**src/rtl/firefly_queen.sv**
```systemverilog
// ============================================================================
// Module   : firefly_queen
// Brief    : Periodic queen flash generator with per-period response checker.
// Revision : 1.0 - initial release
// ============================================================================
`default_nettype none

module firefly_queen #(
    parameter int PERIOD  = 50000,
    parameter int FLASH_W = 1000,
    parameter int RESP_W  = 15001,
    parameter int TOL     = 2,
    parameter int MAX_LAT = 2
) (
    input  logic        clk,
    input  logic        rst,
    input  logic        en,
    input  logic        f1,
    output logic        f0,
    output logic        resp_ok,
    output logic        resp_err,
    output logic [7:0]  pulse_cnt,
    output logic [15:0] last_lat,
    output logic [15:0] last_width
);

    localparam logic [1:0] c_S_IDLE  = 2'd0;
    localparam logic [1:0] c_S_FLASH = 2'd1;
    localparam logic [1:0] c_S_GAP   = 2'd2;

    localparam logic [15:0] c_FLASH_END  = 16'(FLASH_W - 1);
    localparam logic [15:0] c_PERIOD_END = 16'(PERIOD - 1);
    localparam logic [15:0] c_MAX_LAT    = (MAX_LAT > 65535) ? 16'hFFFF : 16'(MAX_LAT);
    localparam int          c_W_LO       = RESP_W - TOL;
    localparam int          c_W_HI       = RESP_W + TOL;
    localparam logic [15:0] c_NO_LAT     = 16'hFFFF;

    logic [1:0]  r_state;
    logic [15:0] r_cnt;
    logic [15:0] r_lat;
    logic [15:0] r_width;
    logic [1:0]  r_rises;
    logic        r_prev;
    logic        r_start_hi;

    logic        w_first;
    logic [15:0] w_lat_b;
    logic [15:0] w_width_b;
    logic [1:0]  w_rises_b;
    logic        w_prev_b;
    logic [15:0] w_lat_n;
    logic [15:0] w_width_n;
    logic [1:0]  w_rises_n;
    logic        w_start_hi_n;
    logic        w_width_ok;
    logic        w_pass;

    // Monitor next-state: at cnt=0 the per-period registers are treated as
    // already cleared so the first sample of the period is folded in directly.
    always_comb begin
        w_first      = (r_cnt == 16'd0);
        w_lat_b      = w_first ? c_NO_LAT : r_lat;
        w_width_b    = w_first ? 16'd0    : r_width;
        w_rises_b    = w_first ? 2'd0     : r_rises;
        w_prev_b     = w_first ? 1'b0     : r_prev;
        w_start_hi_n = w_first ? f1       : r_start_hi;

        w_lat_n   = (f1 && (w_lat_b == c_NO_LAT)) ? r_cnt : w_lat_b;
        w_width_n = (f1 && (w_width_b != 16'hFFFF)) ? w_width_b + 16'd1 : w_width_b;
        w_rises_n = (f1 && !w_prev_b && (w_rises_b != 2'd3)) ? w_rises_b + 2'd1 : w_rises_b;

        w_width_ok = ($signed({16'd0, w_width_n}) >= c_W_LO) &&
                     ($signed({16'd0, w_width_n}) <= c_W_HI);
        w_pass     = (w_rises_n == 2'd1) && !w_start_hi_n &&
                     (w_lat_n <= c_MAX_LAT) && w_width_ok && !f1;
    end

    always_ff @(posedge clk) begin
        if (rst) begin
            r_state    <= c_S_IDLE;
            r_cnt      <= 16'd0;
            f0         <= 1'b0;
            resp_ok    <= 1'b0;
            resp_err   <= 1'b0;
            pulse_cnt  <= 8'd0;
            last_lat   <= c_NO_LAT;
            last_width <= 16'd0;
            r_lat      <= c_NO_LAT;
            r_width    <= 16'd0;
            r_rises    <= 2'd0;
            r_prev     <= 1'b0;
            r_start_hi <= 1'b0;
        end else begin
            resp_ok  <= 1'b0;
            resp_err <= 1'b0;

            if (r_state != c_S_IDLE) begin
                r_lat      <= w_lat_n;
                r_width    <= w_width_n;
                r_rises    <= w_rises_n;
                r_prev     <= f1;
                r_start_hi <= w_start_hi_n;
            end

            case (r_state)
                c_S_IDLE: begin
                    r_cnt <= 16'd0;
                    if (en) begin
                        r_state   <= c_S_FLASH;
                        f0        <= 1'b1;
                        pulse_cnt <= pulse_cnt + 8'd1;
                    end
                end
                c_S_FLASH: begin
                    r_cnt <= r_cnt + 16'd1;
                    if (r_cnt == c_FLASH_END) begin
                        r_state <= c_S_GAP;
                        f0      <= 1'b0;
                    end
                end
                c_S_GAP: begin
                    if (r_cnt == c_PERIOD_END) begin
                        resp_ok    <= w_pass;
                        resp_err   <= !w_pass;
                        last_lat   <= w_lat_n;
                        last_width <= w_width_n;
                        r_cnt      <= 16'd0;
                        // en is only honoured here, at the period boundary
                        if (en) begin
                            r_state   <= c_S_FLASH;
                            f0        <= 1'b1;
                            pulse_cnt <= pulse_cnt + 8'd1;
                        end else begin
                            r_state <= c_S_IDLE;
                            f0      <= 1'b0;
                        end
                    end else begin
                        r_cnt <= r_cnt + 16'd1;
                    end
                end
                default: begin
                    r_state <= c_S_IDLE;
                    r_cnt   <= 16'd0;
                    f0      <= 1'b0;
                end
            endcase
        end
    end

endmodule

`default_nettype wire

```
**config.mk**
```make
export PLATFORM = asap7
export DESIGN_NAME = firefly_queen
export DESIGN_NICKNAME = d
export VERILOG_FILES = /design/src/rtl/firefly_queen.sv
export SDC_FILE = /design/constraint.sdc
export NUM_CORES = 1
export LEC_CHECK = 0
export BUFFER_PORTS_ARGS = -buffer_cell BUFx2_ASAP7_75t_R
export CAP_MARGIN = 20
export CORE_MARGIN = 0.5
export CORE_UTILIZATION = 43
export CORNER = TC
export CTS_BUF_LIST = BUFx4_ASAP7_75t_R BUFx8_ASAP7_75t_R
export CTS_CLUSTER_DIAMETER = 5
export DETAILED_ROUTE_END_ITERATION = 10
export HOLD_SLACK_MARGIN = 10.0
export PLACE_DENSITY = 0.7
export SLEW_MARGIN = 0
export SYNTH_ARGS = -nofsm -noshare
export SYNTH_HDL_FRONTEND = slang
export SYNTH_SLANG_ARGS = --single-unit
```
**constraint.sdc**
```tcl
# times in ps, capacitances in fF
create_clock -name clk -period 860 [get_ports clk]
set_input_delay 43 -clock clk [delete_from_list [all_inputs] [get_ports clk]]
set_output_delay 43 -clock clk [all_outputs]
set_load 5 [all_outputs]
```
==> results of run 1 <==
==> worst reg2reg max path: cells and delay by family, from the launching register on <==
kind	cells	stage delay (ps)
AOI/OAI and AO/OA	1	100
xor gates and xnor gates	1	32
DFF	1	86
and+or+nand+nor	5	285
==> sequential cells by signal, indices dropped and copies added (netlist names) <==
| name | flops |
|---|---|
| resp_err | 1 |
| r_cnt | 16 |
| last_width | 16 |
| r_width | 16 |
| r_prev | 1 |
| last_lat | 16 |
| r_lat | 16 |
| pulse_cnt | 8 |
| r_rises | 2 |
| r_state | 2 |
| resp_ok | 1 |
| r_start_hi | 1 |
==> final timing paths <==
| kind | end | startpoint | slack (ps) |
|---|---|---|---|
| worst max-delay path | resp_ok | r_cnt[14] | 345 |
| worst min-delay path | r_width[3] | rst | 25 |
| worst max register to register | resp_ok | r_cnt[14] | 345 |
| worst min register to register | last_width[3] | last_width[3] | 58 |
==> per-layer routing <==
metal | GRT usage (%) | wire (um) | vias up
M1 | - | - | 2312
M2 | 21.9 | 649 | 3154
M3 | 19.8 | 811 | 349
M4 | 2.18 | 132 | 50
M5 | 2.44 | 41 | 2
M6 | 0 | 0 | 0
M7 | 0 | 0 | -
==> cells by family (layout without fill, tap and decap cells) <==
logic type	Yosys count	after routing	share of synthesized area [%]
buffers and inverters	119	141	8.19
XOR/XNOR	16	16	3.18
flip-flops	96	96	34.7
AO/OA/AOI/OAI	156	156	22.1
AND/OR/NAND/NOR	271	271	31.8
==> cells in the final DEF (no fill, tap or decap), drive strengths merged, types with 5 or more instances in the layout <==
cell and count:
NOR3 6, XOR2 5, OR4 14, AO32 14
OA21 15, AND2 49, AOI21 9, AND3 32
AND5 8, NOR2 19, OR5 13, AOI211 7
BUF 59, OR3 26, AO21 55, DFFHQN 96
OA211 28, OAI21 9, INV 82, OR2 20
XNOR2 11, AND4 11, NAND2 69
==> power groups by stage <==
stage / Clock, mW / Sequential [mW] / Combinational [mW]
6_report: 0.0690 / 0.149 / 0.0551
5_1_grt: 0.0739 / 0.149 / 0.0577
4_1_cts: 0.0705 / 0.148 / 0.0549
3_5_place_dp: 0 / 0.154 / 0.0546
3_3_place_gp: 0 / 0.154 / 0.0543
2_1_floorplan: 0 / 0.151 / 0.0516
==> area by class of cell <==
class                      instances  area share (%)
clock buffer                       9            1.08
clock inverter                     7           0.666
inverter                          75            3.86
multi-input combinational        443            53.9
sequential                        96            32.8
tap                              100            3.41
timing repair buffer              50            4.30
==> qor.txt, run 1 <==
critical path peak fanout = 35
first-pass GRT wire length = 2620 um
CTS resizes = 0
top post-synthesis cells by area = DFFHQNx1 (35%), NAND2x1 (7.5%), AO21x1 (6.0%), AND2x2 (5.3%), INVx1 (4.1%)
CP endpoint kind = flip-flop
final wirelength = 1640 um
Min Clock Period, post-route = 515 ps
area post-placement = 83.8 um2
io pins = 47
Max Clk Rate = 1.94 GHz
Skew-Pair Late Insertion Delay = 68 ps
status = completed
post-place setup slack = 358 ps
Die Y = 14.7 um
MaxCap Viol Count = 0
Design Area, Final = 85.4 um2
H-tree Lvls = 3
vias in the first global route = 5,422
Multi-input gate area = 46.1 um2
Worst Hold Class = in2reg
register area = 28.0 um2
clock net sink count = 96
largest net degree at the start of global routing = 46
1st-iter DRT viols = 80
Overflow after GRT = 0
Power Total = 0.273 mW
WP buf/inv = 0
clock power share = 25.3%
post-synthesis sequential area ratio = 34.7%
Rel. slew slack = 49.6%
Filler Cells Inserted = 929
core area = 184 um2
Final Core Density = 46.5%
Syn Nets = 662
Sw Share = 32.3%
most common cell in the netlist = DFFHQNx1
Mapped Cells = 658
Nets = 679
CTS tree = done
Die Wd = 14.7 um
GPL Wtd Cong = 0.589
final setup fails = 0
max-slew violation count = 0
critical path type = reg2reg
clk root buf = BUFx4
fraction of layout cells with a size suffix above 1 = 30.9%
initial core utilization = 43.9%
P&R area growth vs syn = 5.91%
Final ANT Viol Nets = 0
CP max stage delay = 103 ps
share of the synthesized area in the top cell type = 34.7%
Fin Hold WS = 25.4 ps
cell-internal power = 0.184 mW
Crit-path slowest cell = AND5x2
final setup TNS = 0 ps
Post-CTS Setup Repair Bufs = 0
PortBufs = 46
hold depth = 3
DRC = 0
Critical Path AT = 570 ps
RSZ-0062 raised after global routing = no
pwr/cell area = 3190 nW/um2
most instantiated cells after synthesis = DFFHQNx1 (96), INVx1 (75), NAND2x1 (69)
CP Cell Sequence = AND3x1 -> AND5x2 -> OA31x2 -> AND5x1 -> XNOR2x2 -> AND5x1 -> AND4x1
CP Launch Type = flip-flop
full die area = 216 um2
drt wl/cell = 2.10 um
Ys Warns = 1
top_reg_cell synth = DFFHQNx1
Cell Rows = 50
drt pass-1 iters = 4
Reg power frac = 54.5%
Max clock buf depth = 2
Tcrit/Tclk final = 59.9%
diode count = 0
placed instance count = 762
Non-Filler Instances = 780
delay-heaviest family, CP = simple AND/OR/NAND/NOR gates
hold buffers post-CTS = 1
post-synth cell types = 39
crit-path most repeated cell = AND5x1
area leader, netlist = DFFHQNx1
Yosys reg bits = 96
number of buffers created by CTS = 9
peak supply drop = 0.000781 V
net switching power of the design = 0.0882 mW
DR vias/cell = 7.52
Slew @ Worst Pin = 161 ps
r2r worst-path depth = 7
clk slew on worst S/H paths = 30 ps
worst clock skew = 5.80 ps
aggregate global-route resource usage = 9.55%
Final WS setup = 345 ps
routed via count = 5,867
Synth Area per Inst = 0.123 um2
Comb pwr share = 20.2%
Async SR Flop Fraction = 0%
Worst path depth = 7
HPWL after DPL = 1180 um
WP data required = 915 ps
final hold violation count = 0
Cell Area, Synth = 80.7 um2
static leakage = 79.8 nW
Note: power is estimated with default switching activity, not from simulation.
==> run 2, diff against run 1 <==
--- a/config.mk
+++ b/config.mk
@@ -14,7 +14,7 @@
 export CTS_CLUSTER_DIAMETER = 5
 export DETAILED_ROUTE_END_ITERATION = 10
 export HOLD_SLACK_MARGIN = 10.0
-export PLACE_DENSITY = 0.7
+export PLACE_DENSITY = 0.73
 export SLEW_MARGIN = 0
 export SYNTH_ARGS = -nofsm -noshare
 export SYNTH_HDL_FRONTEND = slang
==> constraint.sdc (replaced) <==
# times in ps, capacitances in fF
create_clock -name clk -period 460 [get_ports clk]
set_input_delay 23 -clock clk [delete_from_list [all_inputs] [get_ports clk]]
set_output_delay 23 -clock clk [all_outputs]
set_load 5 [all_outputs]
==> run 2 against run 1 <==
Against the previous run: first-iteration DRC count up 96%; final cell count up 1.9%; worst setup slack worse by 290 ps; sequential power up 86%; flip-flop and latch count unchanged; hold slack worse by 9.4 ps; non-clock buffer count up 15; clock-buffer cell count unchanged; largest power group unchanged; critical endpoint unchanged.
==> qor.txt, run 2 (synthesis results as in run 1) <==
Max clock buf depth = 2 (unchanged)
Final ANT Viol Nets = 0 (unchanged)
1st-iter DRT viols = 157 (+96%)
CP Launch Type = flip-flop
clk slew on worst S/H paths = 32 ps (+2 ps)
Rel. slew slack = 54.7% (+5.2 points)
Cell Rows = 50 (unchanged)
grt M4 use = 2.76% (+0.58 points)
Die Y = 14.7 um (unchanged)
hold depth = 4 (+1)
PortBufs = 46 (unchanged)
M3 global-route usage = 20.2% (+0.48 points)
most used routing layer = M2
Skew-Pair Late Insertion Delay = 71 ps (+2 ps)
Slew @ Worst Pin = 145 ps (-16.6 ps)
GPL Wtd Cong = 0.589 (+0.14%)
Design Area, Final = 87.2 um2 (+2.1%)
final hold violation count = 0 (unchanged)
MaxCap Viol Count = 0 (unchanged)
final wirelength = 1660 um (+1.6%)
wire length on M4 = 150 um (+14%)
clock net sink count = 96 (unchanged)
pwr/cell area = 6030 nW/um2 (+89%)
r2r endpoint = resp_ok
r2r setup slk = 52 ps (-292 ps)
Worst Hold Class = in2reg
CTS tree = done
io pins = 47 (unchanged)
static leakage = 82.7 nW (+3.7%)
worst clock skew = 6.80 ps (+1.00 ps)
area post-placement = 84.9 um2 (+1.3%)
HPWL after DPL = 1220 um (+3.2%)
critical path type = reg2reg
WP data required = 516 ps (-398 ps)
Power Total = 0.526 mW (+93%)
hold buffers post-CTS = 6 (+5)
H-tree Lvls = 3 (unchanged)
first-pass GRT wire length = 2630 um (+0.50%)
Die Wd = 14.7 um (unchanged)
final setup TNS = 0 ps (unchanged)
CTS resizes = 0 (unchanged)
M2 Use GR = 21.1% (-0.83 points)
most frequent cells in the layout = DFFHQNx1 (96), INVx1 (74), NAND2x1 (69)
r2r worst-path depth = 7 (unchanged)
final setup fails = 0 (unchanged)
aggregate global-route resource usage = 9.57% (+0.017 points)
Min Clock Period, post-route = 408 ps (-108 ps)
Worst R2R Start = r_cnt[0]
Max Clk Rate = 2.45 GHz (+26%)
DRT M2 WL = 620 um (-4.5%)
Filler Cells Inserted = 932 (+0.32%)
DR vias/cell = 7.55 (+0.35%)
clk root buf = BUFx4
drt pass-1 iters = 6 (+2)
routed via count = 6,001 (+2.3%)
drt wl/cell = 2.09 um (-0.33%)
status = completed
max-slew violation count = 0 (unchanged)
hold_sp = rst
initial core utilization = 43.9% (unchanged)
largest net degree at the start of global routing = 38 (-17%)
diode count = 0 (unchanged)
full die area = 216 um2 (unchanged)
commonest non-fill, non-tap cell in the layout = DFFHQNx1
M3 WL = 851 um (+4.9%)
number of buffers created by CTS = 9 (unchanged)
Nets = 694 (+2.2%)
Overflow after GRT = 0 (unchanged)
core area = 184 um2 (unchanged)
P&R area growth vs syn = 8.13%
Hold EP = last_lat[7]
critical path peak fanout = 13 (-63%)
Final Core Density = 47.5% (+0.98 points)
Post-CTS Setup Repair Bufs = 0 (unchanged)
peak supply drop = 0.00165 V (+110%)
fraction of layout cells with a size suffix above 1 = 32.4% (+1.5 points)
Tcrit/Tclk final = 88.6% (+29 points)
RSZ-0062 raised after global routing = no
CP endpoint kind = flip-flop
Fin Hold WS = 16.0 ps (-9.44 ps)
vias in the first global route = 5,506 (+1.5%)
Critical Path AT = 464 ps (-106 ps)
DRC = 0 (unchanged)
## run 2: area by class of cell
cell class              count  area, um2  share of cell area (%)
multi-input cells         443       46.1                    52.8
flip-flops and latches     96       28.0                    32.1
repair buffers             65       5.04                    5.78
inverters                  75       3.30                    3.78
well taps                 100       2.92                    3.34
clock inverters             7      0.991                    1.14
clock buffers               9      0.919                    1.05
## run 2: worst max path at each step
stage / cells past startpoint / end / slack (ps) / startpoint
2_1_floorplan: 8 / resp_err / 62 / r_width[2]
3_3_place_gp: 7 / resp_err / 61 / r_width[4]
3_5_place_dp: 7 / resp_err / 58 / r_width[4]
4_1_cts: 7 / resp_err / 56 / r_width[4]
5_1_grt: 7 / r_lat[4] / 46 / r_cnt[0]
6_report: 7 / resp_ok / 52 / r_cnt[0]
## run 2: per-stage QoR
step	setup slack, ps	std cells
after floorplan	62.2	658
after global placement	61.1	773
after detailed placement	58.5	773
after CTS	56.0	795
after global routing	45.8	795
final	52.5	795
## run 2: worst max-delay path, stage by stage (launching register included)
cell      delay [ps]
DFFHQNx1          91
AND4x1            46
AND5x2            47
OA31x2            55
AND5x1            54
XNOR2x2           31
AND5x1            36
AND4x1            30
## run 2: routing by layer
layer | part of all wire, % | up-vias
M5 | 2.3 | 0
M1 | - | 2342
M6 | 0 | 0
M2 | 37 | 3272
M3 | 51 | 335
M7 | 0 | -
M4 | 9.0 | 52
## run 2: report_power, final
group,switching (mW),total [mW],internal [mW]
logic,0.0632,0.106,0.0424
registers,0.0152,0.277,0.262
clock network,0.0974,0.143,0.0459
total,0.176,0.526,0.350
==> run 3, diff against run 2 <==
--- a/config.mk
+++ b/config.mk
@@ -8,13 +8,13 @@
 export BUFFER_PORTS_ARGS = -buffer_cell BUFx2_ASAP7_75t_R
 export CAP_MARGIN = 20
 export CORE_MARGIN = 0.5
-export CORE_UTILIZATION = 43
+export CORE_UTILIZATION = 56
 export CORNER = TC
 export CTS_BUF_LIST = BUFx4_ASAP7_75t_R BUFx8_ASAP7_75t_R
 export CTS_CLUSTER_DIAMETER = 5
 export DETAILED_ROUTE_END_ITERATION = 10
 export HOLD_SLACK_MARGIN = 10.0
-export PLACE_DENSITY = 0.73
+export PLACE_DENSITY = 0.88
 export SLEW_MARGIN = 0
 export SYNTH_ARGS = -nofsm -noshare
 export SYNTH_HDL_FRONTEND = slang
==> run 3 against run 2 <==
Against the previous run: global-route usage increased by 2.6 points; critical path depth unchanged; sequential power about the same; flip-flop and latch count unchanged; register-to-register slack got worse by 3 ps; utilization increased by 14 points; clock skew decreased by 2.6 ps; hold slack got worse by 0.12 ps; maximum frequency decreased by 0.65%; cell area decreased by 0.82%; critical path type unchanged; critical endpoint unchanged; largest cell class unchanged; highest routed layer is now M6.
==> qor.txt, run 3 (synthesis results as in run 1) <==
1st-iter DRT viols = 192 (+22%)
full die area = 169 um2 (-22%)
final setup fails = 0 (unchanged)
placed instance count = 762 (-1.4%)
first-pass GRT wire length = 2600 um (-1.1%)
number of buffers created by CTS = 9 (unchanged)
io pins = 47 (unchanged)
wire length on M4 = 195 um (+30%)
Skew-Pair Late Insertion Delay = 67 ps (-4 ps)
CTS resizes = 0 (unchanged)
Final ANT Viol Nets = 0 (unchanged)
H-tree Lvls = 3 (unchanged)
post-place setup slack = 54.1 ps (-4.41 ps)
Final WS setup = 49.8 ps (-2.67 ps)
WP buf/inv = 0 (unchanged)
routed via count = 6,128 (+2.1%)
drt pass-1 iters = 4 (-2)
Critical Path AT = 465 ps (about the same)
clk slew on worst S/H paths = 27 ps (-5 ps)
DR vias/cell = 7.83 (+3.7%)
status = completed
vias in the first global route = 5,531 (+0.45%)
CP endpoint kind = flip-flop
PortBufs = 46 (unchanged)
DRT M2 WL = 571 um (-7.9%)
Design Area, Final = 86.5 um2 (-0.82%)
Post-CTS Setup Repair Bufs = 0 (unchanged)
largest net degree at the start of global routing = 40 (+5.3%)
Tcrit/Tclk final = 89.2% (+0.58 points)
Cell Rows = 44 (-12%)
hold buffers post-CTS = 6 (unchanged)
worst clock skew = 4.18 ps (-2.62 ps)
Crit-path slowest cell = DFFHQNx1
static leakage = 82.5 nW (-0.34%)
clock net sink count = 96 (unchanged)
clk root buf = BUFx4
Worst Hold Class = in2reg
CP Launch Type = flip-flop
Rel. slew slack = 53.4% (-1.3 points)
final setup TNS = 0 ps (unchanged)
final wirelength = 1630 um (-1.9%)
Max clock buf depth = 2 (unchanged)
CP max stage delay = 76 ps (-15 ps)
drt wl/cell = 2.08 um (-0.42%)
Non-Filler Instances = 783 (-1.5%)
GPL Wtd Cong = 0.607 (+2.9%)
critical path type = reg2reg
Power Total = 0.516 mW (-1.9%)
Slew @ Worst Pin = 149 ps (+4.28 ps)
aggregate global-route resource usage = 12.2% (+2.6 points)
RSZ-0062 raised after global routing = no
CP Cell Sequence = AND3x1 -> AND5x2 -> OA31x2 -> AND5x1 -> XNOR2x2 -> AND5x1 -> AND4x1
final hold violation count = 0 (unchanged)
Filler Cells Inserted = 698 (-25%)
CTS tree = done
pwr/cell area = 5970 nW/um2 (-1.1%)
diode count = 0 (unchanged)
commonest non-fill, non-tap cell in the layout = DFFHQNx1
MaxCap Viol Count = 0 (unchanged)
Nets = 695 (+0.14%)
Die Wd = 13.0 um (-12%)
fraction of layout cells with a size suffix above 1 = 32.4% (unchanged)
register area = 28.0 um2 (unchanged)
area post-placement = 84.6 um2 (-0.38%)
peak supply drop = 0.00182 V (+10%)
Fin Hold WS = 15.9 ps (-0.117 ps)
Die Y = 13.0 um (-12%)
crit-path most repeated cell = AND5x1
max-slew violation count = 0 (unchanged)
HPWL after DPL = 1170 um (-4.4%)
DRC = 0 (unchanged)
initial core utilization = 56.9% (+13 points)
delay-heaviest family, CP = simple AND/OR/NAND/NOR gates
P&R area growth vs syn = 7.25%
Final Core Density = 61.0% (+14 points)
Min Clock Period, post-route = 410 ps (+2.67 ps)
Multi-input gate area = 46.1 um2 (unchanged)
Max Clk Rate = 2.44 GHz (-0.65%)
WP data required = 515 ps (-2 ps)
M3 WL = 801 um (-5.9%)
core area = 142 um2 (-23%)
Overflow after GRT = 0 (unchanged)
most frequent cells in the layout = DFFHQNx1 (96), INVx1 (74), NAND2x1 (69)
critical path peak fanout = 13 (unchanged)
## run 3: cell types whose count changed in the layout (fill, tap and decap cells not counted)
cell,previous run,this run
BUFx8,0,1
INVx3,0,1
BUFx4,9,11
INVx8,1,0
BUFx3,11,13
BUFx6f,2,1
INVx4,3,1
CKINVDCx6p67,1,0
INVx2,1,2
INVx6,2,0
## run 3: power by group
part           internal (mW)  total [mW]  leakage (nW)  switching [mW]
Sequential             0.262       0.277          20.9          0.0150
Clock                 0.0527       0.134          1.78          0.0810
Combinational         0.0424       0.105          59.7          0.0627
Total                  0.357       0.516          82.5           0.159
## run 3: worst min-delay path, delay by kind of cell
family        cells  cell delay, ps
buf+inv           3              59
simple gates      1              17
## run 3: routing by layer
layer | up-vias | global-route usage, % | share of wire (%)
M7 | - | 0 | 0
M6 | 0 | 0 | 0.12
M5 | 2 | 4.05 | 3.6
M4 | 73 | 2.75 | 12
M3 | 444 | 24.3 | 49
M2 | 3266 | 28.1 | 35
M1 | 2343 | - | -
## run 3: area by class of cell
cell class | count | share of cell area (%)
Multi-Input combinational cell | 443 | 53.3
Sequential cell | 96 | 32.4
Clock inverter | 3 | 0.253
Timing Repair Buffer | 66 | 5.86
Inverter | 75 | 3.81
Tap cell | 88 | 2.97
Clock buffer | 12 | 1.50
## run 3: worst paths after layout
kind | startpoint | endpoint | slack (ps) | cells after the start
worst min register to register | last_width[3] | last_width[3] | 58 | 1
worst max register to register | r_cnt[3] | resp_ok | 50 | 7
worst min-delay path | rst | r_width[2] | 16 | 4
worst max-delay path | r_cnt[3] | resp_ok | 50 | 7
